[src/rtl/regfile_sequencer.sv]
// Four-state instruction sequencer for an external 8-entry register file.
// It accepts one instruction, reads two operands, executes, and writes back.
module regfile_sequencer #(
   parameter int N = 16
) (
   input  logic         clk,
   input  logic         rst_n,
   input  logic [15:0]  instr,
   input  logic         instr_valid,
   output logic         instr_ready,
   output logic [2:0]   rf_sel_A,
   output logic [2:0]   rf_sel_B,
   input  logic [N-1:0] rf_out_A,
   input  logic [N-1:0] rf_out_B,
   output logic [2:0]   rf_wr_addr,
   output logic         rf_wr_en,
   output logic [N-1:0] rf_wr_data,
   output logic         done,
   output logic         illegal,
   output logic         zero
);

   typedef enum logic [1:0] {
      IDLE = 2'd0,
      READ = 2'd1,
      EXEC = 2'd2,
      WB   = 2'd3
   } state_t;

   localparam logic [3:0] OP_NOP  = 4'd0;
   localparam logic [3:0] OP_ADD  = 4'd1;
   localparam logic [3:0] OP_SUB  = 4'd2;
   localparam logic [3:0] OP_AND  = 4'd3;
   localparam logic [3:0] OP_OR   = 4'd4;
   localparam logic [3:0] OP_XOR  = 4'd5;
   localparam logic [3:0] OP_ADDI = 4'd6;
   localparam logic [3:0] OP_MOV  = 4'd7;
   localparam logic [3:0] OP_LDI  = 4'd8;
   localparam logic [3:0] OP_SHL  = 4'd9;
   localparam logic [3:0] OP_SHR  = 4'd10;

   state_t       state_reg;
   state_t       state_next;

   logic [15:0]  instr_reg;
   logic [N-1:0] op_a_reg;
   logic [N-1:0] op_b_reg;
   logic [N-1:0] result_reg;
   logic [2:0]   wr_addr_reg;
   logic         wr_en_reg;
   logic         done_reg;
   logic         illegal_reg;
   logic         zero_reg;

   logic [3:0]   opcode;
   logic [2:0]   rd_field;
   logic [2:0]   rs_field;
   logic [2:0]   rt_field;
   logic [N-1:0] imm6_sext;
   logic [N-1:0] imm9_zext;
   logic [N-1:0] alu_result;
   logic         alu_writes;
   logic         alu_illegal;
   logic         handshake;

   assign opcode    = instr_reg[15:12];
   assign rd_field  = instr_reg[11:9];
   assign rs_field  = instr_reg[8:6];
   assign rt_field  = instr_reg[5:3];
   assign imm6_sext = {{(N-6){instr_reg[5]}}, instr_reg[5:0]};
   assign imm9_zext = {{(N-9){1'b0}}, instr_reg[8:0]};

   assign instr_ready = (state_reg == IDLE);
   assign handshake   = instr_ready && instr_valid;

   // Read selects only carry the operand fields while the operands are in flight.
   assign rf_sel_A = (state_reg == READ || state_reg == EXEC) ? rs_field : 3'd0;
   assign rf_sel_B = (state_reg == READ || state_reg == EXEC) ? rt_field : 3'd0;

   assign rf_wr_addr = wr_addr_reg;
   assign rf_wr_en   = wr_en_reg;
   assign rf_wr_data = result_reg;
   assign done       = done_reg;
   assign illegal    = illegal_reg;
   assign zero       = zero_reg;

   always_ff @(posedge clk or negedge rst_n) begin
      if (!rst_n) begin
         state_reg <= IDLE;
      end else begin
         state_reg <= state_next;
      end
   end

   always_comb begin
      state_next = state_reg;
      case (state_reg)
         IDLE:    if (instr_valid) state_next = READ;
         READ:    state_next = EXEC;
         EXEC:    state_next = WB;
         WB:      state_next = IDLE;
         default: state_next = IDLE;
      endcase
   end

   always_comb begin
      alu_result  = '0;
      alu_writes  = 1'b1;
      alu_illegal = 1'b0;
      case (opcode)
         OP_NOP:  alu_writes = 1'b0;
         OP_ADD:  alu_result = op_a_reg + op_b_reg;
         OP_SUB:  alu_result = op_a_reg - op_b_reg;
         OP_AND:  alu_result = op_a_reg & op_b_reg;
         OP_OR:   alu_result = op_a_reg | op_b_reg;
         OP_XOR:  alu_result = op_a_reg ^ op_b_reg;
         OP_ADDI: alu_result = op_a_reg + imm6_sext;
         OP_MOV:  alu_result = op_a_reg;
         OP_LDI:  alu_result = imm9_zext;
         OP_SHL:  alu_result = {op_a_reg[N-2:0], 1'b0};
         OP_SHR:  alu_result = {1'b0, op_a_reg[N-1:1]};
         default: begin
            alu_writes  = 1'b0;
            alu_illegal = 1'b1;
         end
      endcase
   end

   // Writeback outputs are loaded on entry to WB and cleared on exit, so
   // they are register-driven and only ever high for that single cycle.
   always_ff @(posedge clk or negedge rst_n) begin
      if (!rst_n) begin
         instr_reg   <= '0;
         op_a_reg    <= '0;
         op_b_reg    <= '0;
         result_reg  <= '0;
         wr_addr_reg <= '0;
         wr_en_reg   <= 1'b0;
         done_reg    <= 1'b0;
         illegal_reg <= 1'b0;
         zero_reg    <= 1'b0;
      end else begin
         case (state_reg)
            IDLE: begin
               if (handshake) instr_reg <= instr;
            end
            READ: begin
               op_a_reg <= rf_out_A;
               op_b_reg <= rf_out_B;
            end
            EXEC: begin
               result_reg  <= alu_result;
               wr_addr_reg <= rd_field;
               wr_en_reg   <= alu_writes;
               done_reg    <= 1'b1;
               illegal_reg <= alu_illegal;
               if (alu_writes) zero_reg <= (alu_result == '0);
            end
            WB: begin
               result_reg  <= '0;
               wr_addr_reg <= '0;
               wr_en_reg   <= 1'b0;
               done_reg    <= 1'b0;
               illegal_reg <= 1'b0;
            end
            default: ;
         endcase
      end
   end

endmodule

[config.mk]
export PLATFORM = asap7
export DESIGN_NAME = regfile_sequencer
export DESIGN_NICKNAME = d
export VERILOG_FILES = /design/src/rtl/regfile_sequencer.sv
export SDC_FILE = /design/constraint.sdc
export NUM_CORES = 1
export LEC_CHECK = 0
export ABC_AREA = 1
export BUFFER_PORTS_ARGS = -buffer_cell BUFx4_ASAP7_75t_R
export CAP_MARGIN = 25
export CELL_PAD_IN_SITES_DETAIL_PLACEMENT = 1
export CELL_PAD_IN_SITES_GLOBAL_PLACEMENT = 1
export CORE_AREA = 2 2 15.6 15.8
export CORNER = TC
export CTS_CLUSTER_DIAMETER = 20
export DETAILED_ROUTE_END_ITERATION = 16
export DIE_AREA = 0 0 17.6 17.8
export MAX_ROUTING_LAYER = M5
export PLACE_DENSITY_LB_ADDON = 0.1
export SKIP_LAST_GASP = 1
export SYNTH_ARGS = -nofsm -noshare
export SYNTH_HDL_FRONTEND = slang
export SYNTH_SLANG_ARGS = --single-unit
[constraint.sdc]
# times in ps, capacitances in fF
create_clock -name clk -period 1059 [get_ports clk]
set_input_delay 105.9 -clock clk [delete_from_list [all_inputs] [get_ports clk]]
set_output_delay 105.9 -clock clk [all_outputs]
set_load 0.5 [all_outputs]
# Yosys cells after proc, flatten, opt, wreduce, memory -nomap -nowiden
# Index checks and enable logic that the tools add are counted.
[op_classes] n_addsub=3 multipliers=0 div_mod_pow=0 magnitude_cmp=0 n_eq_ne=14 shift=0 muxes=12 bitwise=3 reduce_logical=10
[op_table] operator="$pmux 16 s10" count=1
[op_table] operator="$add 16x16->16" count=2
[op_table] operator="$pmux 16 s2" count=1
[op_table] operator="$and 16x16->16" count=1
[op_table] operator="$eq 4x3->1 const B" count=4
[op_table] operator="$logic_not 16->1" count=1
[op_table] operator="$or 16x16->16" count=1
[op_table] operator="$sub 16x16->16" count=1
[op_table] operator="$xor 16x16->16" count=1
[op_table] operator="$eq 4x4->1 const B" count=3
[op_table] operator="$reduce_or 11->1" count=1
[op_table] operator="$reduce_or 10->1" count=1
[op_table] operator="$eq 4x2->1 const B" count=2
[op_table] operator="$pmux 2 s4" count=1
[op_table] operator="$mux 3" count=2
[op_table] operator="$pmux 1 s2" count=3
[op_table] operator="$pmux 3 s2" count=1
[op_table] operator="$eq 2x2->1 const B" count=2
[op_table] operator="$eq 4x1->1 const B" count=1
[op_table] operator="$logic_not 4->1" count=1
[op_table] operator="$reduce_and 2->1" count=2
[op_table] operator="$eq 2x1->1 const B" count=1
[op_table] operator="$logic_not 2->1" count=1
[op_table] operator="$mux 1" count=2
[op_table] operator="other kinds (5)" count=5
[word_totals] register_bits=73 latchBits=0 mem_bits_rw=0 mem_bits_ro=0 inputBits=51 out_inout_bits=30 mem_count=0

# Depth between registers and ports, before layout
# Gate-level depths: netlist of the first run.
[depth] ltp_word=4 depth_mapped=20 mapped_depth_nobuf=19

# Least setup slack after synthesis of the first run
# Ideal clock, no wire load.
[synth_timing] path_type="register to register" startpoint="reg instr_reg[12]" endpoint="reg zero_reg (netlist: zero)" setup_time_ps=23.8 arrival_ps=438.8 required_ps=1035.2 slack_ps=596.4 stages_incl_launch_ff=20 path_buffers=1 period_less_slack_ps=462.6 path_cell_list="DFFASRHQNx1 -> INVx3 -> NOR2x2 -> AND2x4 -> BUFx12f -> AOI21x1 -> FAx1 -> NAND2x1 -> AND3x1 -> NAND2x1 -> OR2x2 -> NOR2x1 -> NAND2x1 -> NOR2x1 -> NAND2x1 -> NOR2x1 -> NAND2x1 -> NOR3x1 -> NAND3x1 -> OAI21x1"
[synth_via] elab_chain_len=4
[synth_rtl] element="start, declared" line_no="45" text="logic [15:0] instr_reg;"
[synth_rtl] element="start signal, assigned" line_no="145" text="if (handshake) instr_reg <= instr;"
[synth_rtl] element="parallel branches: the longest is 4 deep, another holds $pmux 16 s10"
[synth_rtl] element="end signal, assigned" line_no="157" text="if (alu_writes) zero_reg <= (alu_result == '0);"
[synth_rtl] element="end, declared" line_no="53" text="logic zero_reg;"
# Parallel ways; which one is timed is not known.
# A chain may end at the register's enable or synchronous reset.

# Worst setup path in the final report of the first run
[layout_timing] startpoint="reg state_reg[1]" endpoint="out rf_sel_B[2]"
[layout_via] elab_chain_len=3
[layout_rtl] element="start, declared" line_no="42" text="state_t state_reg;"
[layout_rtl] element="start signal, assigned" line_no="91" text="state_reg <= state_next;"
[layout_rtl] element="$eq 2x1->1 or $eq 2x2->1 (tied branches)" line_no="78" text="assign rf_sel_B = (state_reg == READ || state_reg == EXEC) ? rt_field : 3'd0;"
[layout_rtl] element="$logic_or 1x1->1 *" line_no="78"
[layout_rtl] element="$mux 3 *" line_no="78"
[layout_rtl] element="end, declared" line_no="12" text="output logic [2:0] rf_sel_B,"
# Mark *: on every way between the ends. The rest lies on a longest branch, timed or not.

==> impl_metrics.json, run 1 <==
{
  "die_height_um": 17.80,
  "worstSetupStartpointType": "flop",
  "ys_async_sr_fraction": 1.000,
  "cp.arrival_ps": 508,
  "setup_violation_total_in_the_final_timing_report": 0,
  "slew_violations": 0,
  "sum_neg_setup_slack_ps": 0,
  "clock-skew-final_ps": 5.052,
  "min_period_ps": 614.0,
  "hold_path_depth": 1,
  "critical_path_required_ps": 953,
  "synth_area_leaders": "DFFASRHQNx1_ASAP7_75t_R, NOR2x1_ASAP7_75t_R, AO21x1_ASAP7_75t_R, OAI21x1_ASAP7_75t_R, AOI21x1_ASAP7_75t_R",
  "pwr-share-seq": 0.230,
  "max-vdd-ir-drop_mv": 1.832,
  "tritoncts": "built",
  "p_sw_frac": 0.5342,
  "drt-pass1-iter-count": 4,
  "timing.rr.end": "zero",
  "clock-sinks": 73,
  "p_leak_nw": 71.91,
  "outcome": "completed",
  "m3_wirelength_mm": 1.080,
  "r2r.worst_path.cells": 19,
  "total_via_count_in_the_routed_design": 6707,
  "yosys_warnings": 1,
  "number_of_standard_cells_in_the_final_layout_excluding_fillers": 954,
  "filler_cell_count": 1336,
  "synth_top_area_share": 0.3076,
  "die_w_um": 17.60,
  "timing.final.hold_violations": 0,
  "place.detailed.hpwl_mm": 1.845,
  "place.port_buffers": 80,
  "critical_path.endpoint_type": "output port",
  "grt_start_max_net_pins": 74,
  "clk_root_buffer_cell": "BUFx4_ASAP7_75t_R",
  "via_per_inst": 7.030,
  "crit_chain": "INVx1 > AND2x2 > INVx1 > NAND2x1 > AND2x2 > BUFx4",
  "num-nets-final": 901,
  "grt_first_pass_wirelength_mm": 3.480,
  "pwr-share-clk": 0.062,
  "worst_setup_hold_path_clk_slew_ps": 25,
  "type_of_the_worst_setup_path": "reg -> out",
  "ys_dominant_reg_cell": "DFFASRHQNx1_ASAP7_75t_R",
  "layout_overhead_on_the_synthesized_area_pct": 14.41,
  "synth-seq-cells": 73,
  "synthCells": 718,
  "drt_iter0_drc": 202,
  "ctsLongestPathBuffers": 2,
  "core_um2": 182.3,
  "postCtsSetupRepairBufs": 0,
  "aggregate_global_route_resource_usage": 0.1131,
  "timing.rr.start": "instr_reg[12]",
  "hold_path_class": "reg -> reg",
  "globalRoute.totalOverflow": 0,
  "detail_route.wl_per_cell_um": 2.312,
  "drt.antenna.violating_nets": 0,
  "layout_worst_path_cycle_share": 0.5798,
  "synth_area_leader_cell": "DFFASRHQNx1_ASAP7_75t_R",
  "yosys-top-cells-count": "NOR2x1_ASAP7_75t_R, INVx1_ASAP7_75t_R, AO21x1_ASAP7_75t_R",
  "min_delay_worst_endpoint": "rf_wr_en",
  "die-area_um2": 313.3,
  "m2Wirelength_um": 824,
  "share_comb_of_total_power": 0.708,
  "totalWireLength_mm": 2.206,
  "numCtsBuffers": 9,
  "slew_headroom": 0.4415,
  "drc_errors": 0,
  "p_per_area_mw_per_mm2": 8015,
  "placed_cells_incl_taps": 938,
  "cap_viol_max_count": 0,
  "antenna_diode_instance_count": 0,
  "cp_slowest_cell": "INVx1_ASAP7_75t_R",
  "ratio_of_cells_with_drive_above_1_in_the_final_layout": 0.2389,
  "p_sw_w": 0.0004407,
  "register_to_register_path_setup_slack_ps": 510,
  "post_cts_hold_buffer_count": 0,
  "maxClockFrequency_mhz": 1629,
  "num_rows": 50,
  "ys_types": 40,
  "ioPinCount": 81,
  "route.m4.wl_um": 211,
  "first_global_vias": 6509,
  "synth_area_per_cell_um2": 0.1253,
  "initial_core_util": 0.4936,
  "cpPeakStageDelay_ps": 97,
  "clk-insertion-delay-late_ps": 66,
  "post_synth_instance_area_um2": 89.96,
  "internal-power_w": 0.0003842,
  "cts.repair.resized": 0,
  "path_max_fanout": 16,
  "synth.most_common_cell": "NOR2x1_ASAP7_75t_R",
  "rsz_0062_raised_after_global_routing": "false",
  "synth_sequential_area_ratio": 0.3076,
  "tightest_slew_ps": 178.7,
  "ctsHtreeMaxLevel": 3,
  "hold_path.startpoint": "rf_wr_en",
  "finalWeightedCongestion": 0.7106
}
## worst max-delay path: cells and delay by family (launching register included)
family | cells | cell delay, ps
buf+inv | 3 | 195
flops | 1 | 92
simple gates | 3 | 153
## kinds of logic after synthesis
| kind of cell | synth area share |
|---|---|
| compound gates | 0.2958 |
| other cells | 0.0004862 |
| xor+xnor | 0.03971 |
| flops | 0.3076 |
| buf+inv | 0.08314 |
| fa+ha+maj | 0.006645 |
| simple gates | 0.2666 |
## power groups by stage
| stage | Clock [W] | Combinational (W) | Sequential [W] |
|---|---|---|---|
| CTS | 0.0000518 | 0.000586 | 0.000190 |
| global placement | 0 | 0.000574 | 0.000191 |
| detailed placement | 0 | 0.000585 | 0.000192 |
| floorplan | 0 | 0.000540 | 0.000159 |
| finish | 0.0000507 | 0.000584 | 0.000190 |
| global route | 0.0000548 | 0.000613 | 0.000194 |
## worst max-delay path by stage
stage | from | end | slack, ps | cells past startpoint
floorplan | instr_reg[12] | zero | 596 | 19
global placement | state_reg[1] | zero | 526 | 14
detailed placement | state_reg[1] | zero | 513 | 14
CTS | state_reg[1] | rf_sel_B[2] | 439 | 6
global route | state_reg[1] | rf_sel_B[2] | 419 | 6
finish | state_reg[1] | rf_sel_B[2] | 445 | 6
## per-layer routing
| metal | vias up | track usage | share of wire |
|---|---|---|---|
| M3 | 362 | 0.1726 | 0.49 |
| M1 | 2574 | - | - |
| M2 | 3707 | 0.1953 | 0.37 |
| M7 | - | - | 0 |
| M5 | 0 | 0.02919 | 0.041 |
| M6 | 0 | - | 0 |
| M4 | 64 | 0.02650 | 0.096 |
## cell type report
type	count	area [um2]	area share
Timing Repair Buffer	82	8.340	0.08103
Clock buffer	10	0.9914	0.009633
Tie cell	73	3.193	0.03102
Inverter	99	4.520	0.04392
Clock inverter	6	0.5249	0.005100
Tap cell	100	2.916	0.02833
Sequential cell	73	27.67	0.2689
Multi-Input combinational cell	511	54.76	0.5321
## cells in the final DEF, fill, tap and decap left out, types with 6 or more instances in the layout
cell and count:
DFFASRHQNx1_ASAP7_75t_R 73, NAND2x2_ASAP7_75t_R 9, OAI22x1_ASAP7_75t_R 15, XOR2x2_ASAP7_75t_R 19, AND2x2_ASAP7_75t_R 24, OAI21x1_ASAP7_75t_R 44, AO21x1_ASAP7_75t_R 80, OR3x1_ASAP7_75t_R 15
AOI21x1_ASAP7_75t_R 43, INVx2_ASAP7_75t_R 6, AOI22x1_ASAP7_75t_R 6, OA211x2_ASAP7_75t_R 9, NAND2x1_ASAP7_75t_R 52, INVx1_ASAP7_75t_R 90, NOR2x2_ASAP7_75t_R 12, AO32x1_ASAP7_75t_R 11
AND3x1_ASAP7_75t_R 12, NOR2x1_ASAP7_75t_R 95, OA21x2_ASAP7_75t_R 17, NOR3x1_ASAP7_75t_R 6, AO22x1_ASAP7_75t_R 10, TIEHIx1_ASAP7_75t_R 73, BUFx4_ASAP7_75t_R 89, NAND3x1_ASAP7_75t_R 12
## stage by stage
stage               hold WS (ps)  utilization  setup WS (ps)  cell area, um2  total power [W]
finish                     56.54       0.5647          445.0           102.9        0.0008249
global route               56.77       0.5647          418.7           102.9        0.0008611
CTS                        57.03       0.5647          439.5           102.9        0.0008274
detailed placement         57.70       0.5564          512.7           101.4        0.0007765
global placement           57.40       0.5564          525.7           101.4        0.0007654
floorplan                  55.03            -          596.4           93.11        0.0006997
Note: power is estimated with default switching activity, not from simulation.
==> inputs of run 2 (changes only) <==
ABC_AREA = 0   (was 1)
CORE_AREA = 2 2 15.8 16   (was 2 2 15.6 15.8)
DIE_AREA = 0 0 17.8 18   (was 0 0 17.6 17.8)
clock period = 610 ps   (was 1059 ps; I/O delays follow)
==> run 2 against run 1 <==
Effect of this change: first-iteration DRC count grew 17%; critical path type is now reg -> reg; power rose by 75%; clock-buffer cell count grew 1.
==> impl_metrics.json, run 2 <==
{
  "worst_setup_hold_path_clk_slew_ps": 27,
  "critical_path.endpoint_type": "flop",
  "synth_area_leader_cell": "DFFASRHQNx1_ASAP7_75t_R",
  "layout.cells.most_common": "BUFx4_ASAP7_75t_R",
  "cp_slowest_cell": "DFFASRHQNx1_ASAP7_75t_R",
  "synth.most_common_cell": "AO21x1_ASAP7_75t_R",
  "die_height_um": 18,
  "worstSetupEndpoint": "zero",
  "numCtsBuffers": 9,
  "drt-pass1-iter-count": 4,
  "clock-skew-final_ps": 5.594,
  "detail_route.wl_per_cell_um": 2.453,
  "totalWireLength_mm": 2.230,
  "postCtsSetupRepairBufs": 0,
  "die_w_um": 17.80,
  "crit_chain": "BUFx3 > OR3x1 > OA222x2 > FAx1 > INVx1 > NOR2x1 > AOI221x1 > OR2x2 > MAJx2 > XOR2x2 > OA21x2 > AND5x1 > AND5x1 > AND5x1 > AO32x1",
  "grt_start_max_net_pins": 74,
  "globalRoute.totalOverflow": 0,
  "register_to_register_path_setup_slack_ps": 40,
  "clk_root_buffer_cell": "BUFx4_ASAP7_75t_R",
  "yosys-top-cells-count": "AO21x1_ASAP7_75t_R, DFFASRHQNx1_ASAP7_75t_R, NOR2x1_ASAP7_75t_R",
  "finish.utilization": 0.5396,
  "sum_neg_setup_slack_ps": 0,
  "critical_path_required_ps": 659,
  "tritoncts": "built",
  "ctsHtreeMaxLevel": 3,
  "num-nets-final": 854,
  "cts.repair.resized": 0,
  "path_max_fanout": 10,
  "layout_overhead_on_the_synthesized_area_pct": 14.55,
  "ctsLongestPathBuffers": 2,
  "rsz_0062_raised_after_global_routing": "false",
  "first_global_vias": 6457,
  "synth_sequential_area_ratio": 0.3110,
  "cap_viol_max_count": 0,
  "yosys_warnings": 1,
  "holdWs_ps": 16.12,
  "antenna_diode_instance_count": 0,
  "p_leak_nw": 71.47,
  "worstSetupStartpointType": "flop",
  "number_of_standard_cells_in_the_final_layout_excluding_fillers": 909,
  "synth_area_per_cell_um2": 0.1310,
  "design_power_total_w": 0.001443,
  "initial_core_util": 0.4711,
  "r2r.worst_path.cells": 15,
  "layout.cells.most_common_list": "BUFx4_ASAP7_75t_R, AO21x1_ASAP7_75t_R, DFFASRHQNx1_ASAP7_75t_R, TIEHIx1_ASAP7_75t_R, NOR2x1_ASAP7_75t_R",
  "ys_async_sr_fraction": 1.000,
  "p_per_area_mw_per_mm2": 14160,
  "synth_top_area_share": 0.3110,
  "finalWeightedCongestion": 0.6900,
  "ioPinCount": 81,
  "maxClockFrequency_mhz": 1754,
  "via_per_inst": 7.663,
  "synth_area_leaders": "DFFASRHQNx1_ASAP7_75t_R, AO21x1_ASAP7_75t_R, NOR2x1_ASAP7_75t_R, BUFx2_ASAP7_75t_R, OA21x2_ASAP7_75t_R",
  "place.detailed.hpwl_mm": 1.776,
  "setup_violation_total_in_the_final_timing_report": 0,
  "ys_types": 45,
  "placed_cells_incl_taps": 893,
  "timing.rr.end": "zero",
  "layout_worst_path_cycle_share": 0.9347,
  "synth-seq-cells": 73,
  "clk-insertion-delay-late_ps": 67,
  "ratio_of_cells_with_drive_above_1_in_the_final_layout": 0.3271,
  "type_of_the_worst_setup_path": "reg -> reg",
  "drt.antenna.violating_nets": 0,
  "place.port_buffers": 80,
  "clock-sinks": 73,
  "num_rows": 51,
  "crit_path_start": "instr_reg[13]",
  "die-area_um2": 320.4,
  "grt_first_pass_wirelength_mm": 3.472,
  "timing.final.hold_violations": 0,
  "aggregate_global_route_resource_usage": 0.1088,
  "max-vdd-ir-drop_mv": 3.076,
  "cp.arrival_ps": 619,
  "timing.critical_path.mode_cell": "AND5x1_ASAP7_75t_R",
  "slew_violations": 0,
  "hold_path_class": "in -> async",
  "drt_iter0_drc": 237,
  "cpPeakStageDelay_ps": 82,
  "slew_headroom": 0.2441,
  "synthCells": 679,
  "post_cts_hold_buffer_count": 0,
  "drc_errors": 0,
  "timing.rr.start": "instr_reg[13]",
  "min_period_ps": 570.2,
  "tightest_slew_ps": 241.9,
  "outcome": "completed",
  "core_um2": 188.9,
  "post_synth_instance_area_um2": 88.97,
  "ys_dominant_reg_cell": "DFFASRHQNx1_ASAP7_75t_R",
  "total_via_count_in_the_routed_design": 6966
}
==> run 2: cell types whose count changed after synthesis, sizes merged, moves of 17 or more <==
cell,previous run,this run
INV,99,54
OAI21,44,15
NOR2,107,70
NAND2,61,24
BUF,34,56
XNOR2,0,19
AND4,1,18
AND3,12,29
AOI21,43,7
==> run 2: worst max-delay path, delay by kind of cell (launching register included) <==
kind,cells,cell delay [ps]
adder cells (fa/ha/maj),2,54
AO/OA/AOI/OAI,4,111
buffers and inverters,2,58
XOR/XNOR,1,33
AND/OR/NAND/NOR,6,212
flip-flops,1,82
==> run 2: layout make-up <==
class,count,area [um2]
Clock buffer,11,1.166
Clock inverter,5,0.6707
Fill cell,1344,86.96
Inverter,54,2.362
Multi-Input combinational cell,495,54.31
Sequential cell,73,27.67
Tap cell,102,2.974
Tie cell,73,3.193
Timing Repair Buffer,96,9.564
==> run 2: worst min-delay path by stage <==
stage | end | slack, ps | depth (start not counted)
2_1_floorplan | done | 40 | 0
3_3_place_gp | rf_wr_data[3] | 56 | 1
3_5_place_dp | rf_wr_data[4] | 56 | 1
4_1_cts | op_b_reg[0] | 15 | 2
5_1_grt | op_a_reg[0] | 13 | 2
6_report | rf_wr_addr[1] | 16 | 1
==> run 2: logic make-up (layout without fill, tap and decap cells) <==
logic type / Yosys count / after routing / synth area share
AOI/OAI and AO/OA: 219 / 219 / 0.2907
xor gates and xnor gates: 25 / 25 / 0.04539
DFF: 73 / 73 / 0.3110
other: 1 / 73 / 0.0004916
buffers and inverters: 110 / 166 / 0.07801
and+or+nand+nor: 244 / 244 / 0.2632
adders and majority gates: 7 / 7 / 0.01114
==> run 2: through the flow <==
stage	instance area [um2]	worst slack, ps
2_1_floorplan	92.12	43.41
3_3_place_gp	100.1	51.72
3_5_place_dp	100.1	45.66
4_1_cts	101.9	39.73
5_1_grt	101.9	23.43
6_report	101.9	39.83
==> run 2: routing by layer <==
metal,vias up,wire length (um),global-route usage
M7,-,0,-
M6,0,0,-
M5,0,78,0.02524
M4,70,227,0.02570
M3,379,1059,0.1632
M2,3895,864,0.1931
M1,2622,-,-
==> run 2: power by group <==
group          internal [W]  switching (W)  total (W)
sequential         0.000221       0.000116   0.000338
combinational      0.000499       0.000512    0.00101
clock             0.0000380      0.0000556  0.0000937
==> inputs of run 3 (changes only) <==
ABC_AREA = 1   (was 0)
CORE_AREA = 2 2 16 16.2   (was 2 2 15.8 16)
DIE_AREA = 0 0 18 18.2   (was 0 0 17.8 18)
==> run 3 against run 2 <==
Effect of this change: cell area increased by 1.6%; clock power up 2%; fmax is 5.9% higher; highest routed layer unchanged; core utilization is 1.0 points lower; global-route usage is 0.14 points higher; setup slack improved by 32 ps; critical endpoint unchanged; clock-buffer cell count did not move.
==> impl_metrics.json, run 3 (synthesis gave the netlist of run 1 again) <==
{
  "share_comb_of_total_power": 0.707,
  "num_rows": 52,
  "ioPinCount": 81,
  "via_per_inst": 6.998,
  "layout_worst_path_cycle_share": 0.8824,
  "grt_first_pass_wirelength_mm": 3.549,
  "clk_root_buffer_cell": "BUFx4_ASAP7_75t_R",
  "timing.rr.end": "zero",
  "clock-sinks": 73,
  "p_per_area_mw_per_mm2": 13950,
  "min_delay_worst_endpoint": "op_a_reg[3]",
  "tightest_slew_ps": 200.1,
  "final_area_um2": 103.5,
  "total_via_count_in_the_routed_design": 6725,
  "hold_path_class": "in -> reg",
  "critical_path.endpoint_type": "flop",
  "ctsHtreeMaxLevel": 3,
  "max-vdd-ir-drop_mv": 3.058,
  "slew_headroom": 0.3747,
  "detail_route.wl_per_cell_um": 2.326,
  "globalRoute.totalOverflow": 0,
  "ctsLongestPathBuffers": 2,
  "finalWeightedCongestion": 0.6953,
  "post_cts_hold_buffer_count": 0,
  "antenna_diode_instance_count": 0,
  "p_sw_frac": 0.5310,
  "drt_iter0_drc": 108,
  "totalWireLength_mm": 2.235,
  "die_w_um": 18,
  "drt.antenna.violating_nets": 0,
  "pwr-share-seq": 0.227,
  "type_of_the_worst_setup_path": "reg -> reg",
  "r2r.worst_path.cells": 19,
  "area.sequential_um2": 27.67,
  "core_um2": 195.6,
  "numCtsBuffers": 9,
  "ratio_of_cells_with_drive_above_1_in_the_final_layout": 0.2415,
  "filler_cell_count": 1432,
  "postCtsSetupRepairBufs": 0,
  "hold_path.startpoint": "rf_out_A[3]",
  "maxClockFrequency_mhz": 1858,
  "drt-pass1-iter-count": 4,
  "internal-power_w": 0.0006773,
  "layout_overhead_on_the_synthesized_area_pct": 15.06,
  "num-nets-final": 904,
  "worstSetupStartpointType": "flop",
  "multiInputGateArea_um2": 54.76,
  "clock-skew-final_ps": 5.198,
  "cts.repair.resized": 0,
  "timing.final.hold_violations": 0,
  "p_leak_nw": 72.64,
  "worst_setup_hold_path_clk_slew_ps": 27,
  "first_global_vias": 6468,
  "rsz_0062_raised_after_global_routing": "false",
  "clk-insertion-delay-late_ps": 67,
  "layout.cells.most_common": "NOR2x1_ASAP7_75t_R",
  "die_height_um": 18.20,
  "tritoncts": "built",
  "timing.rr.start": "instr_reg[12]",
  "die-area_um2": 327.6,
  "design_power_total_w": 0.001444,
  "path_max_fanout": 10,
  "placed_cells_incl_taps": 945,
  "hold_path_depth": 2,
  "postPlaceCellArea_um2": 101.8,
  "critical_path_required_ps": 657,
  "slew_violations": 0,
  "layout.cells.most_common_list": "NOR2x1_ASAP7_75t_R, INVx1_ASAP7_75t_R, BUFx4_ASAP7_75t_R",
  "place.detailed.hpwl_mm": 1.852,
  "setup_violation_total_in_the_final_timing_report": 0,
  "outcome": "completed",
  "cap_viol_max_count": 0,
  "number_of_standard_cells_in_the_final_layout_excluding_fillers": 961,
  "register_to_register_path_setup_slack_ps": 72,
  "sum_neg_setup_slack_ps": 0,
  "aggregate_global_route_resource_usage": 0.1102,
  "min_period_ps": 538.3,
  "grt_start_max_net_pins": 74,
  "pwr-share-clk": 0.066,
  "place.port_buffers": 80,
  "initial_core_util": 0.4599,
  "p_sw_w": 0.0007669,
  "cp.arrival_ps": 586,
  "drc_errors": 0
}
[run 3: worst max-delay path by stage]
stage,endpoint,startpoint,cells after the start
detailed placement,zero,instr_reg[12],19
floorplan,zero,instr_reg[12],19
finish,zero,instr_reg[12],19
CTS,zero,instr_reg[12],19
global route,zero,instr_reg[12],19
global placement,zero,instr_reg[12],18
[run 3: area by class of cell]
cell class | instances | area share
flip-flops and latches | 73 | 0.2674
clock buffers | 11 | 0.01155
multi-input cells | 511 | 0.5291
repair buffers | 85 | 0.08367
inverters | 99 | 0.04367
clock inverters | 5 | 0.004508
tie cells | 73 | 0.03085
well taps | 104 | 0.02930
[run 3: per-stage QoR]
stage                     worst slack (ps)  utilization  hold slack [ps]
after floorplan                      147.4            -            39.84
after global placement               96.68       0.5206            56.96
after detailed placement             75.54       0.5206            57.57
after CTS                            73.40       0.5291            16.44
after global routing                 53.05       0.5291            12.67
final                                71.73       0.5291            17.93
[run 3: critical path, cell delays in order (launching register included)]
cell                     delay (ps)
DFFASRHQNx1_ASAP7_75t_R          99
INVx3_ASAP7_75t_R                30
NOR2x2_ASAP7_75t_R               31
NAND2x2_ASAP7_75t_R              38
NOR2x1_ASAP7_75t_R               22
OAI21x1_ASAP7_75t_R              33
FAx1_ASAP7_75t_R                 61
NAND2x1_ASAP7_75t_R              23
AND3x1_ASAP7_75t_R               30
NAND2x1_ASAP7_75t_R              12
OR2x2_ASAP7_75t_R                24
NOR2x1_ASAP7_75t_R               13
NAND2x1_ASAP7_75t_R              11
NOR2x1_ASAP7_75t_R               13
NAND2x1_ASAP7_75t_R              11
NOR2x1_ASAP7_75t_R               12
NAND2x1_ASAP7_75t_R              12
NOR3x1_ASAP7_75t_R               18
NAND3x1_ASAP7_75t_R              12
OAI21x1_ASAP7_75t_R              13
[run 3: layer usage]
metal	wire (um)	part of all wire	GRT usage
M4	188	0.084	0.02113
M2	885	0.40	0.1962
M3	1075	0.48	0.1692
M5	86	0.038	0.02498
M6	0	0	-
M7	0	0	-
[run 3: power by group through the flow]
stage          combinational (W)  sequential, W   clock, W
2_1_floorplan           0.000938       0.000277          0
3_3_place_gp             0.00101       0.000330          0
3_5_place_dp             0.00102       0.000332          0
4_1_cts                  0.00102       0.000328  0.0000973
5_1_grt                  0.00107       0.000335   0.000102
6_report                 0.00102       0.000328  0.0000952
